[src/rtl/conv_window_reader.sv]
// conv_window_reader: read-side sequencer for the image RAM.
// Walks every KxK window of the stored IMG_DIM x IMG_DIM image in row-major
// order, issues one RAM read per window pixel, assembles the window and hands
// it to the convolution MAC over a valid/ready handshake. done pulses once
// after the last window is accepted.
//
// Ports:
//   clk        rising-edge clock
//   clr_n      asynchronous active-low reset
//   start      begin a frame (sampled only in IDLE)
//   rd_en      RAM read strobe
//   rd_addr    RAM read address, row*IMG_DIM+col
//   rd_data    RAM read data, valid one cycle after rd_en/rd_addr
//   win_valid  window output valid
//   win_ready  consumer accepts window
//   win_data   window pixels, pixel k=r*K+c at bits [k*PIX_W +: PIX_W]
//   win_pos    window index, row-major
//   busy       high in every state except IDLE
//   done       one-cycle pulse at frame end
module conv_window_reader #(
    parameter int unsigned PIX_W   = 4,
    parameter int unsigned IMG_DIM = 4,
    parameter int unsigned K       = 3,
    parameter int unsigned ADDR_W  = 4
) (
    input  logic                   clk,
    input  logic                   clr_n,
    input  logic                   start,
    output logic                   rd_en,
    output logic [ADDR_W-1:0]      rd_addr,
    input  logic [PIX_W-1:0]       rd_data,
    output logic                   win_valid,
    input  logic                   win_ready,
    output logic [K*K*PIX_W-1:0]   win_data,
    output logic [1:0]             win_pos,
    output logic                   busy,
    output logic                   done
);

    localparam int unsigned NPIX   = K * K;
    localparam int unsigned LAST_K = NPIX - 1;
    localparam int unsigned NWIN   = IMG_DIM - K + 1;
    localparam int unsigned K_W    = (NPIX > 1) ? $clog2(NPIX) : 1;
    localparam int unsigned WIN_W  = (NWIN > 1) ? $clog2(NWIN) : 1;

    typedef enum logic [2:0] {
        S_IDLE,
        S_FETCH,
        S_WAIT,
        S_PRESENT,
        S_DONE
    } state_t;

    state_t                         state_q, state_d;
    logic [K_W-1:0]                 k_q, k_d;
    logic [WIN_W-1:0]               wr_q, wr_d;
    logic [WIN_W-1:0]               wc_q, wc_d;
    logic                           rd_en_d;
    logic [ADDR_W-1:0]              rd_addr_d;
    logic                           win_valid_d;
    logic [1:0]                     win_pos_d;
    logic                           busy_d;
    logic                           done_d;
    logic                           last_win;
    logic [NPIX-1:0][PIX_W-1:0]     slot_q;

    // RAM address of pixel k inside window (wr, wc)
    function automatic logic [ADDR_W-1:0] pix_addr(
        input logic [WIN_W-1:0] wr,
        input logic [WIN_W-1:0] wc,
        input logic [K_W-1:0]   k
    );
        int unsigned row;
        int unsigned col;
        row = 32'(wr) + 32'(k) / K;
        col = 32'(wc) + 32'(k) % K;
        return ADDR_W'(row * IMG_DIM + col);
    endfunction

    assign last_win = (wr_q == WIN_W'(NWIN - 1)) && (wc_q == WIN_W'(NWIN - 1));
    assign win_data = slot_q;

    // Next-state logic; registered outputs are derived from the next state
    // so they line up with the state they belong to.
    always_comb begin
        state_d     = state_q;
        k_d         = k_q;
        wr_d        = wr_q;
        wc_d        = wc_q;
        rd_en_d     = 1'b0;
        rd_addr_d   = rd_addr;
        win_valid_d = 1'b0;
        win_pos_d   = win_pos;
        busy_d      = 1'b0;
        done_d      = 1'b0;

        case (state_q)
            S_IDLE: begin
                if (start) begin
                    state_d = S_FETCH;
                    k_d     = '0;
                    wr_d    = '0;
                    wc_d    = '0;
                end
            end
            S_FETCH: begin
                if (k_q == K_W'(LAST_K)) begin
                    state_d = S_WAIT;
                end else begin
                    k_d = k_q + K_W'(1);
                end
            end
            S_WAIT: begin
                state_d = S_PRESENT;
            end
            S_PRESENT: begin
                if (win_ready) begin
                    if (last_win) begin
                        state_d = S_DONE;
                    end else begin
                        state_d = S_FETCH;
                        k_d     = '0;
                        if (wc_q == WIN_W'(NWIN - 1)) begin
                            wc_d = '0;
                            wr_d = wr_q + WIN_W'(1);
                        end else begin
                            wc_d = wc_q + WIN_W'(1);
                        end
                    end
                end
            end
            S_DONE: begin
                state_d = S_IDLE;
            end
            default: begin
                state_d = S_IDLE;
            end
        endcase

        rd_en_d = (state_d == S_FETCH);
        if (rd_en_d) begin
            rd_addr_d = pix_addr(wr_d, wc_d, k_d);
        end
        // window index only moves when a new fetch begins
        if ((state_d == S_FETCH) && (state_q != S_FETCH)) begin
            win_pos_d = 2'(32'(wr_d) * NWIN + 32'(wc_d));
        end
        win_valid_d = (state_d == S_PRESENT);
        busy_d      = (state_d != S_IDLE);
        done_d      = (state_d == S_DONE);
    end

    // State, counters and registered outputs
    always_ff @(posedge clk or negedge clr_n) begin
        if (!clr_n) begin
            state_q   <= S_IDLE;
            k_q       <= '0;
            wr_q      <= '0;
            wc_q      <= '0;
            rd_en     <= 1'b0;
            rd_addr   <= '0;
            win_valid <= 1'b0;
            win_pos   <= '0;
            busy      <= 1'b0;
            done      <= 1'b0;
        end else begin
            state_q   <= state_d;
            k_q       <= k_d;
            wr_q      <= wr_d;
            wc_q      <= wc_d;
            rd_en     <= rd_en_d;
            rd_addr   <= rd_addr_d;
            win_valid <= win_valid_d;
            win_pos   <= win_pos_d;
            busy      <= busy_d;
            done      <= done_d;
        end
    end

    // Pixel capture: read data lags the address by one cycle, so FETCH
    // cycle k stores pixel k-1 and WAIT stores the final pixel.
    always_ff @(posedge clk or negedge clr_n) begin
        if (!clr_n) begin
            slot_q <= '0;
        end else if ((state_q == S_FETCH) && (k_q != '0)) begin
            slot_q[k_q - K_W'(1)] <= rd_data;
        end else if (state_q == S_WAIT) begin
            slot_q[LAST_K] <= rd_data;
        end
    end

endmodule

[config.mk]
export PLATFORM = asap7
export DESIGN_NAME = conv_window_reader
export DESIGN_NICKNAME = d
export VERILOG_FILES = /design/src/rtl/conv_window_reader.sv
export SDC_FILE = /design/constraint.sdc
export NUM_CORES = 1
export LEC_CHECK = 0
export BUFFER_PORTS_ARGS = -buffer_cell BUFx3_ASAP7_75t_R
export CAP_MARGIN = 5
export CELL_PAD_IN_SITES_DETAIL_PLACEMENT = 1
export CELL_PAD_IN_SITES_GLOBAL_PLACEMENT = 1
export CORE_ASPECT_RATIO = 1.2
export CORE_MARGIN = 1.2
export CORE_UTILIZATION = 40
export CORNER = TC
export CTS_CLUSTER_DIAMETER = 25
export DETAILED_ROUTE_END_ITERATION = 8
export PLACE_DENSITY = 0.74
export SLEW_MARGIN = 30
export SYNTH_ARGS = -nofsm -noshare
export SYNTH_HDL_FRONTEND = slang
export SYNTH_SLANG_ARGS = --single-unit
[constraint.sdc]
# times in ps, capacitances in fF
create_clock -name clk -period 722 [get_ports clk]
set_clock_uncertainty 10 [all_clocks]
set_input_delay 144.4 -clock clk [delete_from_list [all_inputs] [get_ports clk]]
set_output_delay 144.4 -clock clk [all_outputs]
set_load 0.5 [all_outputs]
Word-level counts from Yosys, hierarchy flattened

Index checks and enable logic that the tools add are counted.
W data, S select, Z words.

Eq/ne operators: 8
Add/subtract/negate cells: 8
Divide/modulo/power cells: 2
$lt $le $gt $ge: 2
Reduce and logical (&&, ||, !) cells: 8
Multiplexer cells: 25

Operators by type and width:

| kind                   | count |
|---|---|
| $bwmux W36             | 1 |
| $div A4 B2 Y32 const B | 1 |
| $mod A4 B2 Y32 const B | 1 |
| $mux W4                | 7 |
| $demux W4 S4           | 1 |
| $mux W3                | 4 |
| $pmux W3 S4            | 1 |
| $pmux W4 S3            | 1 |
| $eq A3 B2 Y1 const B   | 3 |
| $mux W1                | 8 |
| $eq A3 B1 Y1 const B   | 2 |
| $lt A4 B5 Y1 const B   | 1 |
| $add A1 B4 Y4          | 1 |
| $add A4 B1 Y4 const B  | 1 |
| $add A4 B4 Y4          | 1 |
| $eq A4 B4 Y1 const B   | 1 |
| $ge A4 B1 Y1 const B   | 1 |
| $logic_and A1 B1 Y1    | 4 |
| $pmux W1 S2            | 2 |
| $reduce_bool A4 Y1     | 1 |
| $sub A4 B1 Y4 const B  | 1 |
| $eq A3 B3 Y1 const B   | 1 |
| $logic_not A3 Y1       | 1 |
| $ne A3 B1 Y1 const B   | 1 |
| 5 further kinds        | 6 |

Logic and storage cells: 72
Flip-flop bits (word level): 55
Input port bits: 8

Depth between registers and ports, before layout

Gate-level depths: netlist (run 1).

Word-level depth: 7
Mapped depth: 11

Worst setup path after synthesis (run 1)

Ideal clock, no wire load.

Kind: input to register
Start: input port start
End: register rd_addr[1]
Buffers on the path: 1
Slack: 321.6 ps
Cell stages on the path: 8
Data arrival time: 362.1 ps
Cells stage by stage: OA31x2 -> AND2x2 -> OA211x2 -> BUFx3 -> XNOR2x2 -> OA211x2 -> AO21x1 -> AOI22x1

Longest elaborated chain between the ends: 5

RTL lines:

| element              | line | text |
|---|---|---|
| from (decl)          | 28   | `input logic start,` |
| $mux W4              | 99   | `if (start) begin` |
| $pmux W4 S3          | 97   | `case (state_q)` |
| $mod A4 B2 Y32       | 76   | `col = 32'(wc) + 32'(k) % K;` |
| $add A1 B4 Y4        | 76   |  |
| $add A4 B4 Y4        | 77   | `return ADDR_W'(row * IMG_DIM + col);` |
| to (signal assigned) | 172  | `rd_addr <= rd_addr_d;` |
| to (decl)            | 30   | `output logic [ADDR_W-1:0] rd_addr,` |

Several ways; a longest one is shown, not always the timed one.
A chain may end at the register's enable or synchronous reset.

Final worst setup path (run 1)

Start: register k_q[0]
End: register rd_addr[0]

Longest elaborated chain between the ends: 6

RTL lines:

| element                               | line     | text |
|---|---|---|
| from (decl)                           | 55       | `logic [K_W-1:0] k_q, k_d;` |
| from (signal assigned)                | 168      | `k_q <= k_d;` |
| $add A4 B1 Y4 (tied with other cells) | 110      | `k_d = k_q + K_W'(1);` |
| $mux W4, on equally long branches     | 107, 117 |  |
| $pmux W4 S3                           | 97       |  |
| $mod A4 B2 Y32                        | 76       |  |
| $add A1 B4 Y4                         | 76       |  |
| $add A4 B4 Y4                         | 77       |  |

Several ways; a longest one is shown, not always the timed one.

==> run metrics, run 1 <==
Compound-Gate Fraction of Synth Area 18.8%; status completed; Mapped Area 41.8 sq um; filler cell count 712; Syn-to-layout area delta 19.7%; fin crit share 62.9%; XOR/XNOR Fraction of Synth Area 0.767%; Clock Latency Late Sink 58 ps; area share of the largest cell type after synthesis 48.9%; CTS tree built; Routed WL 817 microns; Leak Pwr 33.0 nW; CTS H-tree lvls 2; Worst Path Max Fanout 12; core area 100 sq um; largest net degree at the start of global routing 55; wire per inst 1.72 microns; footprint of the multi-input gates 17.0 sq um; worst reg-to-reg setup slack 268 ps; sequential share of the synthesized area 48.9%; largest family of logic cells by synthesized area simple AND/OR/NAND/NOR gates; max-slew violations 0; Die Y-Extent 13.6 microns; Async SR Flop Fraction 100%; total CTS buffers 5; DRT iter0 DRCs 47; post-synth cell types 39; final worst slack 268 ps; Fin. Hold Viols 0; Setup Crit Path Kind flop to flop; critical path data arrival time 486 ps; Final Util 49.9%; top-count cell post-synth INVx1; worst r2r path cells 8; post-DP HPWL 609 microns; clock tree buffer depth 2; Synth Flop Type DFFASRHQNx1; syn_area_per_cell 0.139 sq um; CP required 754 ps; Crit. End Element flop; routed wl M4 58 microns; cell count of the worst hold path 1; setup TNS 0 ps; flip-flop and latch area 20.5 sq um; root buf cell BUFx4; HP Class flop to flop; cts-stage hold buffer count 0; Initial Util 41.7%; Vias/cell 5.90; die area 160 sq um; CTS resizes 0; Power Density 10200 nW/um^2; vias in the first global route 2793; Top-Level Pins 54; crit path capture rd_addr[0]; Post-Synthesis Cells 300; gpl congestion 0.512; adder and majority gate portion of the synthesized area 0.314%; RR Endpoint rd_addr[0]; Die X 11.7 microns; Period minus WS final 454 ps; grt ovf 0; antenna fix cells 0; Final setup viols 0; share of cells above drive strength 1 31.5%; Port Buffers 53; CTS sink count 54; Max IR drop VDD 2.08 mV; M2 Wirelength 310 microns; ranking of synthesized cells by area DFFASRHQNx1, NAND2x1, OA21x2, INVx1, AO21x1; f_max 2.20 GHz; Total Power 0.510 mW; Detail Route Antenna Nets 0; routed wl M3 422 microns; Worst-path clk slew 27 ps; post-synthesis simple-gate area fraction 20.7%; Worst Setup Start Kind flop; DRT Pass-1 Iters 2; row count 40; max_slew headroom 43.9%; worst setup path start k_q[0]; All-Layer GR Usage 6.50%; worst r2r src k_q[0]; YS warnings 1; top cell type by total area after synthesis DFFASRHQNx1; vias post-DR 2798; RSZ-0062 raised after global routing no; NumNets Final 402; Worst-Margin Slew 179 ps; final hold slack 46.8 ps; uppermost layer routed M5; pre-CTS setup slack 268 ps; max cap viols 0; synth cell count leaders INVx1, DFFASRHQNx1, NAND2x1; #FFs+latches synth 54; # Post-CTS Setup Buffers 0; DRC 0; global-route wire length before repair 1330 microns
placed cells by master (no fill, tap or decap), types with 2 or more instances in the layout:
cell type and count:
NAND2x1 33, NAND3x1 2, BUFx4 5, AOI22x1 2, INVx2 4, OR4x1 5
BUFx3 53, AOI21x1 2, INVx1 56, AND3x1 8, OA21x2 28, OA211x2 4
OA31x2 2, DFFASRHQNx1 54, TIEHIx1 54, NOR3x1 2, OR3x1 8, NOR2x1 13
AND2x2 8, AO21x1 18, AND4x1 3, OAI21x1 6, BUFx2 2, OR2x2 8
worst max-delay path: stages, from the launching register on:
cell and delay (ps):
DFFASRHQNx1 94, OR2x2 38, OR5x1 82, OA21x2 35, AOI22x1 53, XNOR2x2 52, OAI21x1 19, OA21x2 26
OA31x2 26
report_power, final:
part	leakage, nW	switching [mW]	internal (mW)
combinational	22.8	0.133	0.156
sequential	9.42	0.0328	0.146
clock	0.733	0.0256	0.0154
flip-flops by register name, summed over array words and instances, names as in the netlist:
name and count:
k_q 4, state_q 2, wr_q 1, rd_en 1, win_pos 2, done 1, win_data 36, rd_addr 4
win_valid 1, busy 1, wc_q 1
metrics by stage:
step,instance area [sq um],instances
6_report,50.1,474
5_1_grt,50.1,474
3_3_place_gp,49.4,467
4_1_cts,50.1,474
3_5_place_dp,49.4,467
2_1_floorplan,44.2,353
per-layer routing:
layer  up-vias  GRT usage (%)
M1        1082              -
M2        1588           13.6
M3         100           14.1
M4          28           1.94
M5           0           1.90
M6           0              0
M7           -              0
layout make-up:
type,count,share of cell area [%]
clock buffers,7,1.31
inverters,60,5.36
multi-input cells,166,33.8
flip-flops and latches,54,40.9
well taps,80,4.66
tie cells,54,4.71
repair buffers,53,9.25
worst min path at each step:
stage / startpoint / to / slack, ps
floorplan: rd_addr[1] / rd_addr[1] / 45
global placement: rd_addr[1] / rd_addr[1] / 48
detailed placement: rd_addr[1] / rd_addr[1] / 49
CTS: rd_addr[1] / rd_addr[1] / 48
global route: rd_addr[1] / rd_addr[1] / 50
finish: rd_addr[1] / rd_addr[1] / 47
cells by family (layout without fill, tap and decap cells):
family,Yosys count,count (layout)
buffers and inverters,79,120
XOR/XNOR,2,2
adder cells (fa/ha/maj),1,1
AO/OA/AOI/OAI,70,70
flip-flops,54,54
other,1,54
AND/OR/NAND/NOR,93,93
No activity file was read; power rests on OpenSTA's default activity.
==> inputs of run 2 (changes only) <==
clock period = 450 ps   (was 722 ps; I/O delays follow)
==> run metrics, run 2 (same netlist as run 1, synthesis figures left out) <==
total CTS buffers 5 (unchanged); Initial Util 41.7% (unchanged); antenna fix cells 0 (unchanged); HP Class input port to asynchronous set/reset pin (was flop to flop); post-DP HPWL 633 microns (was 609 microns); RSZ-0062 raised after global routing no (unchanged); Vias/cell 5.93 (was 5.90); CTS resizes 0 (unchanged); DRC 0 (unchanged); vias post-DR 2835 (was 2798); Port Buffers 53 (unchanged); Worst-path clk slew 29 ps (was 27 ps); Top-Level Pins 54 (unchanged); Syn-to-layout area delta 21.2% (was 19.7%); DRT Pass-1 Iters 3 (was 2); Max IR drop VDD 4.12 mV (was 2.08 mV); gpl congestion 0.512 (about the same); DRT iter0 DRCs 86 (was 47); Clock Latency Late Sink 59 ps (was 58 ps); cts-stage hold buffer count 0 (unchanged); combinational power share 56.8% (about the same); All-Layer GR Usage 6.66% (was 6.50%); global-route wire length before repair 1380 microns (was 1330 microns); Power Density 16600 nW/um^2 (was 10200 nW/um^2); Period minus WS final 412 ps (was 454 ps); # Post-CTS Setup Buffers 0 (unchanged); CTS H-tree lvls 2 (unchanged); Largest register FFs 36 (unchanged); Worst Path Max Fanout 12 (unchanged); largest net degree at the start of global routing 55 (unchanged); Final Util 50.6% (was 49.9%); Setup Crit Path Kind flop to flop (unchanged); Routed WL 839 microns (was 817 microns); Clk pwr share 9.7% (was 8.1%); share of cells above drive strength 1 32.2% (was 31.5%); Worst Setup Start Kind flop (unchanged); final hold slack 40.8 ps (was 46.8 ps); die area 160 sq um (unchanged); CP required 483 ps (was 754 ps); worst r2r path cells 8 (unchanged); fin crit share 91.6% (was 62.9%); Leak Pwr 34.1 nW (was 33.0 nW); commonest non-fill, non-tap cell in the layout BUFx3 (was INVx1); Seq pwr share 33.5% (was 35.2%); critical path data arrival time 445 ps (was 486 ps); Die X 11.7 microns (unchanged); row count 40 (unchanged); Detail Route Antenna Nets 0 (unchanged); Crit. End Element flop (unchanged); Worst-Margin Slew 173 ps (was 179 ps); wire per inst 1.76 microns (was 1.72 microns); commonest cells after routing, fill and taps aside BUFx3, INVx1, DFFASRHQNx1, TIEHIx1, NAND2x1 (was INVx1, DFFASRHQNx1, TIEHIx1, BUFx3, NAND2x1); f_max 2.43 GHz (was 2.20 GHz); NumNets Final 406 (was 402); Die Y-Extent 13.6 microns (unchanged); switching share of power 37.1% (was 37.6%); setup TNS 0 ps (unchanged); status completed (unchanged); max cap viols 0 (unchanged); grt ovf 0 (unchanged); CTS tree built (unchanged); CTS sink count 54 (unchanged); NetSw 0.313 mW (was 0.191 mW); max_slew headroom 45.9% (was 43.9%); clock tree buffer depth 2 (unchanged); vias in the first global route 2746 (was 2793); Fin. Hold Viols 0 (unchanged); Final setup viols 0 (unchanged); internal power 0.529 mW (was 0.318 mW); max-slew violations 0 (unchanged); core area 100 sq um (unchanged); root buf cell BUFx4 (unchanged)
## run 2: cell types whose count changed in the layout (fill, tap and decap cells not counted)
| cell | change |
|---|---|
| BUFx3 | +4 |
| BUFx10 | +2 |
| BUFx2 | -2 |
## run 2: cell type report
class,count,area [sq um]
clock buffer,7,0.919
fill,731,49.6
inverter,60,2.68
multi-input combinational,166,17.0
sequential,54,20.5
tap,80,2.33
tie,54,2.36
timing repair buffer,57,4.99
## run 2: final timing paths
kind | start | to | slack, ps
worst max-delay path | done | rd_addr[2] | 38
worst min-delay path | clr_n | win_data[13] | 41
worst max register to register | done | rd_addr[2] | 38
worst min register to register | rd_addr[1] | rd_addr[1] | 48
max in group asynchronous | clr_n | win_data[31] | 348
min in group clk | start | busy | 47
## run 2: power by group through the flow
stage          clock (mW)  sequential [mW]  combinational, mW
6_report           0.0819            0.282              0.478
5_1_grt            0.0875            0.287              0.507
4_1_cts            0.0835            0.283              0.484
3_5_place_dp            0            0.287              0.482
3_3_place_gp            0            0.286              0.475
2_1_floorplan           0            0.278              0.375
## run 2: stage by stage
stage                     area (sq um)  instances  total power [mW]  setup slack (ps)
after floorplan                   44.2        353             0.653              57.2
after global routing              50.7        478             0.882              31.9
after global placement            49.8        471             0.760              51.5
after CTS                         50.7        478             0.850              42.5
after detailed placement          49.8        471             0.769              49.0
final                             50.7        478             0.842              38.0
## run 2: worst max-delay path: stages (launching register included)
cell and delay [ps]:
DFFASRHQNx1 83, NAND2x1 29, OR4x1 50, OR2x2 27, OA211x2 55, OA211x2 52, OR3x1 31, XOR2x2 34
AO21x2 20
## run 2: metal layers
layer	up-vias	part of all wire, %	routed length [microns]	global-route usage, %
M5	0	2.9	24	1.82
M3	122	52	439	13.8
M2	1592	38	317	15.0
M4	31	6.8	57	1.84
M7	-	0	0	0
M1	1090	-	-	-
M6	0	0	0	0
==> inputs of run 3 (changes only) <==
CAP_MARGIN = unset   (was 5)
clock period = 460 ps   (was 450 ps; I/O delays follow)
==> run metrics, run 3 (same netlist as run 1, synthesis figures left out) <==
status completed (unchanged); commonest cells after routing, fill and taps aside INVx1, BUFx3, DFFASRHQNx1, TIEHIx1, NAND2x1 (was BUFx3, INVx1, DFFASRHQNx1, TIEHIx1, NAND2x1); Worst Setup Start Kind flop (unchanged); Die Y-Extent 13.6 microns (unchanged); Period minus WS final 415 ps (was 412 ps); Clock Latency Late Sink 60 ps (was 59 ps); largest net degree at the start of global routing 55 (unchanged); Routed WL 848 microns (was 839 microns); # Post-CTS Setup Buffers 0 (unchanged); Total Power 0.824 mW (was 0.842 mW); CP required 495 ps (was 483 ps); pre-CTS setup slack 54.9 ps (was 49.0 ps); critical path data arrival time 450 ps (was 445 ps); DRT iter0 DRCs 62 (was 86); core area 100 sq um (unchanged); CTS resizes 0 (unchanged); worst reg-to-reg setup slack 45 ps (was 38 ps); global-route wire length before repair 1360 microns (was 1380 microns); GRT M2 Usage 14.8% (was 15.0%); Initial Util 41.7% (unchanged); routing usage on M4 1.77% (was 1.84%); DRC 0 (unchanged); max_slew headroom 44.2% (was 45.9%); Worst-path clk slew 30 ps (was 29 ps); HP Class input port to asynchronous set/reset pin (unchanged); NumNets Final 405 (was 406); fin crit share 90.3% (was 91.6%); Post-Place Cell Area 49.7 sq um (was 49.8 sq um); Worst-Margin Slew 179 ps (was 173 ps); die area 160 sq um (unchanged); All-Layer GR Usage 6.66% (about the same); fin area 50.7 sq um (about the same); Largest register FFs 36 (unchanged); wire per inst 1.77 microns (was 1.76 microns); Leak Pwr 34.0 nW (was 34.1 nW); worst r2r src done (unchanged); Detail Route Antenna Nets 0 (unchanged); footprint of the multi-input gates 17.0 sq um (unchanged); CTS sink count 54 (unchanged); busiest layer in global routing M2 (unchanged); Syn-to-layout area delta 21.1% (was 21.2%); placed cells 470 (was 471); flip-flop and latch area 20.5 sq um (unchanged); Vias/cell 5.88 (was 5.93); RSZ-0062 raised after global routing no (unchanged); max cap viols 0 (unchanged); Power Density 16300 nW/um^2 (was 16600 nW/um^2); clock tree buffer depth 2 (unchanged); grt ovf 0 (unchanged); antenna fix cells 0 (unchanged); vias post-DR 2812 (was 2835); Max IR drop VDD 3.74 mV (was 4.12 mV); Worst Path Max Fanout 12 (unchanged); CTS tree built (unchanged); DRT Pass-1 Iters 2 (was 3); final worst slack 44.7 ps (was 38.0 ps); worst setup path start done (unchanged); post-DP HPWL 627 microns (was 633 microns); Die X 11.7 microns (unchanged); cts-stage hold buffer count 0 (unchanged); gpl congestion 0.514 (was 0.512); Final setup viols 0 (unchanged); CTS H-tree lvls 2 (unchanged); Top-Level Pins 54 (unchanged); vias in the first global route 2704 (was 2746); total CTS buffers 5 (unchanged); row count 40 (unchanged); share of cells above drive strength 1 32.2% (unchanged); Final Util 50.5% (was 50.6%); root buf cell BUFx4 (unchanged); filler cell count 720 (was 731); Fin. Hold Viols 0 (unchanged); worst r2r path cells 8 (unchanged); Crit. End Element flop (unchanged); max-slew violations 0 (unchanged); final hold slack 39.1 ps (was 40.8 ps); f_max 2.41 GHz (was 2.43 GHz); grt M3 use 14.0% (was 13.8%); Port Buffers 53 (unchanged); setup TNS 0 ps (unchanged); final cell count without fillers 478 (unchanged); RR Endpoint rd_addr[2] (unchanged); Setup Crit Path Kind flop to flop (unchanged)
[run 3: cell types whose count changed in the layout (fill, tap and decap cells not counted), sizes merged]
cell and delta:
BUF -1, INV +1
[run 3: worst max path at each step]
stage | end | cells after the start | slack, ps
after floorplan | rd_addr[1] | 11 | 67
after detailed placement | rd_addr[1] | 8 | 55
after global placement | rd_addr[1] | 8 | 61
after global routing | rd_addr[2] | 8 | 36
final | rd_addr[2] | 8 | 45
after CTS | rd_addr[2] | 8 | 45
[run 3: final cells by class]
cell class | instances | area share (%)
tie | 54 | 4.66
multi-input combinational | 166 | 33.4
inverter | 60 | 5.29
tap | 80 | 4.60
clock inverter | 1 | 0.144
timing repair buffer | 56 | 9.66
sequential | 54 | 40.4
clock buffer | 7 | 1.81
[run 3: worst max-delay path, cell delays in order (launching register included)]
cell and delay (ps):
DFFASRHQNx1 84, NAND2x1 30, OR4x1 52, OR2x2 29
OA211x2 55, OA211x2 52, OR3x1 31, XOR2x2 34
AO21x2 20
[run 3: power breakdown]
group / switching [mW] / internal (mW) / leakage, nW
Sequential: 0.0457 / 0.230 / 9.42
Combinational: 0.217 / 0.249 / 23.2
Clock: 0.0438 / 0.0389 / 1.29
Total: 0.307 / 0.518 / 34.0
[run 3: metal layers]
layer  part of all wire [%]  vias up  routed length (microns)
M6                        0        0                        0
M5                      2.7        0                       23
M1                        -     1089                        -
M4                      7.4       29                       63
M3                       52      129                      440
M2                       38     1565                      320
M7                        0        -                        0
